## src/rtl/fifo_word_packer.sv

```systemverilog
// Pops WIDTH-bit entries from a registered-output FIFO and packs PACK of them into one valid/ready word.
// Define PACKER_CHECKS_EN to enable simulation-only protocol and state checks.
module fifo_word_packer #(
   parameter int WIDTH = 8,
   parameter int PACK  = 4,
   parameter int CW    = $clog2(PACK + 1)
) (
   input  logic                  clk,
   input  logic                  rst,
   input  logic                  fifo_empty,
   input  logic [WIDTH-1:0]      fifo_dout,
   output logic                  fifo_rd_en,
   input  logic                  flush,
   output logic [WIDTH*PACK-1:0] out_data,
   output logic [CW-1:0]         out_count,
   output logic                  out_valid,
   input  logic                  out_ready
);

   localparam logic [0:0]    ST_FILL = 1'b0;
   localparam logic [0:0]    ST_HOLD = 1'b1;
   localparam logic [CW-1:0] PACK_C  = CW'(PACK);

   logic [0:0]            state_q, state_d;
   logic [CW-1:0]         issued_q, issued_d;
   logic [CW-1:0]         captured_q, captured_d;
   logic                  inflight_q, inflight_d;
   logic                  flush_pend_q, flush_pend_d;
   logic [WIDTH*PACK-1:0] lanes_q, lanes_d;
   logic                  flush_accept;

   // Reset gates the pop request so the FIFO is never drained while the packer is held in reset.
   assign fifo_rd_en = !rst && (state_q == ST_FILL) && !fifo_empty &&
                       (issued_q < PACK_C) && !flush_pend_q;

   assign flush_accept = flush && (state_q == ST_FILL) &&
                         ((captured_q != '0) || inflight_q);

   always_comb begin
      state_d      = state_q;
      issued_d     = issued_q;
      captured_d   = captured_q;
      inflight_d   = inflight_q;
      flush_pend_d = flush_pend_q;
      lanes_d      = lanes_q;
      if (state_q == ST_FILL) begin
         issued_d     = issued_q + CW'(fifo_rd_en);
         inflight_d   = fifo_rd_en;
         flush_pend_d = flush_pend_q | flush_accept;
         if (inflight_q) begin
            for (int unsigned k = 0; k < PACK; k++) begin
               if (captured_q == CW'(k)) lanes_d[k*WIDTH +: WIDTH] = fifo_dout;
            end
            captured_d = captured_q + CW'(1);
         end
         // A completed word wins over a pending flush; otherwise flush waits for the last read to land.
         if ((captured_d == PACK_C) || (flush_pend_d && !inflight_d)) begin
            state_d = ST_HOLD;
         end
      end else if (out_ready) begin
         state_d      = ST_FILL;
         issued_d     = '0;
         captured_d   = '0;
         flush_pend_d = 1'b0;
         lanes_d      = '0;
      end
   end

   always_ff @(posedge clk or posedge rst) begin
      if (rst) begin
         state_q      <= ST_FILL;
         issued_q     <= '0;
         captured_q   <= '0;
         inflight_q   <= 1'b0;
         flush_pend_q <= 1'b0;
         lanes_q      <= '0;
      end else begin
         state_q      <= state_d;
         issued_q     <= issued_d;
         captured_q   <= captured_d;
         inflight_q   <= inflight_d;
         flush_pend_q <= flush_pend_d;
         lanes_q      <= lanes_d;
      end
   end

   assign out_valid = (state_q == ST_HOLD);
   assign out_data  = out_valid ? lanes_q : '0;
   assign out_count = out_valid ? captured_q : '0;

`ifdef PACKER_CHECKS_EN
   always @(posedge clk) begin
      if (!rst) begin
         if (fifo_rd_en && fifo_empty)
            $error("ERROR: [PACKER_UNDERFLOW] Module=fifo_word_packer Time=%0t", $time);
         if (inflight_q && (state_q == ST_FILL) && $isunknown(fifo_dout))
            $error("ERROR: [PACKER_X_DATA] Module=fifo_word_packer Time=%0t", $time);
         if (flush && !flush_accept)
            $warning("WARNING: [PACKER_FLUSH_IGNORED] Module=fifo_word_packer Time=%0t", $time);
         if (({1'b0, captured_q} > {1'b0, PACK_C}) ||
             ({1'b0, issued_q} > ({1'b0, captured_q} + (CW+1)'(1))))
            $error("ERROR: [PACKER_STATE] Module=fifo_word_packer Time=%0t", $time);
      end
   end
`endif

endmodule

```

## config.mk

```make
export PLATFORM = asap7
export DESIGN_NAME = fifo_word_packer
export DESIGN_NICKNAME = d
export VERILOG_FILES = /design/src/rtl/fifo_word_packer.sv
export SDC_FILE = /design/constraint.sdc
export NUM_CORES = 1
export LEC_CHECK = 0
export ABC_AREA = 0
export BUFFER_PORTS_ARGS = -buffer_cell BUFx2_ASAP7_75t_R
export CORE_MARGIN = 1.2
export CORE_UTILIZATION = 50
export CORNER = BC
export CTS_CLUSTER_SIZE = 12
export DETAILED_ROUTE_END_ITERATION = 8
export PLACE_DENSITY = 0.85
export SLEW_MARGIN = 20
export SYNTH_ARGS = -nofsm -noshare
export SYNTH_HDL_FRONTEND = slang
export SYNTH_SLANG_ARGS = --single-unit
```

## constraint.sdc

```tcl
# times in ps, capacitances in fF
create_clock -name clk -period 255 [get_ports clk]
set_clock_uncertainty 10 [all_clocks]
set_input_delay 25.5 -clock clk [delete_from_list [all_inputs] [get_ports clk]]
set_output_delay 25.5 -clock clk [all_outputs]
set_load 10 [all_outputs]
```

==> metrics.txt <==
Post-synth top cells DFFASRHQNx1_ASAP7_75t_R (41), INVx1_ASAP7_75t_R (40), NOR2x1_ASAP7_75t_R (38), AND3x1_ASAP7_75t_R (27), AO21x1_ASAP7_75t_R (25); total standard cell area after synthesis about 32 µm²; prevailing post-synth register cell DFFASRHQNx1_ASAP7_75t_R; number of global-route vias before repair roughly 2200; CTS Buffer Depth 2; initial drt markers 63; depth of the worst register-to-register path 4; vias per inst 5.92; fraction of final layout cells sized beyond drive strength 1 29.7%; clock tree from TritonCTS done; family with the most delay on the worst path flip-flops; Synth top area share about half; final hold slack -5.09 ps; hold crit path type input pin to asynchronous set/reset pin; layout net count 343; routed length per instance 1.60 µm; Setup crit end kind primary output; fraction of registers with async set or reset after synthesis 100%; setup TNS 0 ps; minimum clock period after layout 241 ps; setup slack of the worst register-to-register path 58 ps; required time worst endpoint approximately 220 ps; sequential-to-total area share from yosys stat about 49%; floorplan core area 59.6 µm²; clock latency reported for the late side of the worst-skew pair roughly 40 ps; reported max-cap violation count 0; Seq cells post-synth 41; source of the critical timing path out_valid; WS Path Type flop to primary output; HPWL reported at the end of detailed placement ~460 µm; setup repair after global routing missed its margin no; power density of the placed cells around 22000 nW/µm²; fmax 4150 MHz; largest net degree at the start of global routing 45; number of DRC violations after detailed routing 0; violations in the final reports negative hold slack; effective utilization at floorplan 53.2%; Die Width 10.4 µm; critical path launch point type flop; number of warnings reported in the yosys synthesis log 1; IO Count 50; number of placement rows 28; number of gates resized after cts 0; via count of the routed design 2286; post-layout utilization of the core 66.7%; TritonCTS Buffers 5; final hold violation count 4; GPL Wtd Cong about 0.55; remaining global-route overflow 0; static leakage 18.3 nW; master of the slowest instance on the critical path DFFASRHQNx1_ASAP7_75t_R; Syn Inst Count between 200 and 250; Layout area overhead 25.3%; clock-pin transition on the worst setup and hold timing paths approximately 27 ps; number of library cell types mapped by synthesis 26; final design instance area without fill 39.7 µm²; number of port buffers 49; number of buffers and inverters on the critical path 3; Worst slew margin between 60% and 70%; maximum level of the CTS H-tree 2; transition time of the tightest slew-check pin approximately 110 ps; post-route fraction of the period consumed by the critical path 94.5%; global-route wire length before repair 1.03 mm; total length of routed wires 617 µm; Critical R2R Launch inflight_q; total of endpoints with negative setup slack in the final report 0; global router's overall resource usage 7.28%; peak fanout along the critical path 7; arrival time worst endpoint 205 ps; Area after DPL 38.1 µm²; leading cell types by total area after synthesis DFFASRHQNx1_ASAP7_75t_R (49%), NOR2x1_ASAP7_75t_R (10%), AND3x1_ASAP7_75t_R (7.4%), AO21x1_ASAP7_75t_R (6.9%), INVx1_ASAP7_75t_R (5.5%); CP max stage delay 65 ps; floorplan die height 10.4 µm; residual antenna-violating net count after detailed routing 0; peak ir drop on the vdd network 5.68 mV; DR pass1 iterations 4; CP cell instances INVx3, OR5x1, INVx2, BUFx2; Die Footprint 107 µm²; count of clock tree sinks 41; most used standard cell by instance count after synthesis DFFASRHQNx1_ASAP7_75t_R; Slew Viols, Final 0; result of the run complete, but fails checks; Yosys top cell by area DFFASRHQNx1_ASAP7_75t_R; synthesized area per cell 0.139 µm²; r2r endpoint lanes_q[2]; root buffer cell BUFx2_ASAP7_75t_R; count of inserted antenna diode cells 0
## how the worst max path moves through the flow
stage | endpoint | slack [ps] | cells after the start
global route | fifo_rd_en | 4 | 4
CTS | fifo_rd_en | 7 | 4
detailed placement | fifo_rd_en | 54 | 4
finish | fifo_rd_en | 14 | 4
global placement | fifo_rd_en | 57 | 4
floorplan | out_data[12] | 60 | 4
## placed cells by master, fill, tap and decap left out
| master | instances |
|---|---|
| OR3x1_ASAP7_75t_R | 1 |
| AND2x4_ASAP7_75t_R | 2 |
| OA21x2_ASAP7_75t_R | 1 |
| AO21x2_ASAP7_75t_R | 8 |
| NOR2x2_ASAP7_75t_R | 4 |
| TIEHIx1_ASAP7_75t_R | 41 |
| AO32x1_ASAP7_75t_R | 2 |
| AND3x1_ASAP7_75t_R | 27 |
| AND5x2_ASAP7_75t_R | 3 |
| OR4x1_ASAP7_75t_R | 1 |
| OR5x1_ASAP7_75t_R | 1 |
| OR2x2_ASAP7_75t_R | 2 |
| NOR2x1_ASAP7_75t_R | 38 |
| INVx2_ASAP7_75t_R | 2 |
| OAI22x1_ASAP7_75t_R | 1 |
| BUFx12_ASAP7_75t_R | 1 |
| OA211x2_ASAP7_75t_R | 2 |
| BUFx3_ASAP7_75t_R | 5 |
| DFFASRHQNx1_ASAP7_75t_R | 41 |
| AO21x1_ASAP7_75t_R | 25 |
| INVx1_ASAP7_75t_R | 40 |
| INVx3_ASAP7_75t_R | 2 |
| BUFx6f_ASAP7_75t_R | 1 |
| NAND2x1_ASAP7_75t_R | 5 |
| AO22x1_ASAP7_75t_R | 7 |
| AND4x1_ASAP7_75t_R | 2 |
| BUFx2_ASAP7_75t_R | 65 |
## layout make-up
cell class	count	area, µm²
Tie cell	41	1.79
Inverter	43	1.94
Sequential cell	41	15.5
Clock buffer	6	0.598
Clock inverter	1	0.0729
Fill cell	330	19.9
Tap cell	56	1.63
Multi-Input combinational cell	132	13.2
Timing Repair Buffer	66	4.96
## worst reg2reg max path, stage delays in order, from the launching register on
cell and delay (ps):
DFFASRHQNx1_ASAP7_75t_R 64, INVx2_ASAP7_75t_R 24, AND4x1_ASAP7_75t_R 49, NOR2x2_ASAP7_75t_R 24, AO21x2_ASAP7_75t_R 23
## sequential cells by signal (all words and copies together) (netlist names)
signal        count
lanes_q          32
out_valid         1
inflight_q        1
captured_q        3
flush_pend_q      1
issued_q          3
## metrics by stage
step	cells	worst slack [ps]	hold WS, ps	power (mW)
finish	386	14.1	-5.09	0.880
global route	386	4.24	0.501	0.912
CTS	383	6.91	2.46	0.873
detailed placement	366	53.9	35.6	0.739
global placement	366	56.9	36.0	0.735
floorplan	268	60.4	19.2	0.691
## where the power goes
part | switching [mW] | internal (mW)
sequential | 0.0567 | 0.237
clock | 0.0779 | 0.0553
combinational | 0.298 | 0.155
total | 0.433 | 0.447
## per-layer routing
metal	GRT usage (%)	up-vias	routed length, µm	share of wire [%]
M4	3.40	28	68	11
M7	0	-	0	0
M5	1.99	0	16	2.6
M3	13.9	153	300	49
M1	-	896	-	-
M2	16.3	1209	231	37
M6	0	0	0	0
## logic make-up after synthesis
| kind of cell | share of synthesized area [%] |
|---|---|
| compound gates | 14.6 |
| simple gates | 27.0 |
| flops | 49.0 |
| buf+inv | 9.24 |
| other cells | 0.138 |
## timing repair
| action | in CTS | in global routing |
|---|---|---|
| hold buffers | 10 | 1 |
| endpoints found under the setup margin | 0 | 1 |
| endpoints found under the hold margin | 19 | 1 |
| setup buffers | 0 | 2 |
(Power assumes the default switching activity.)
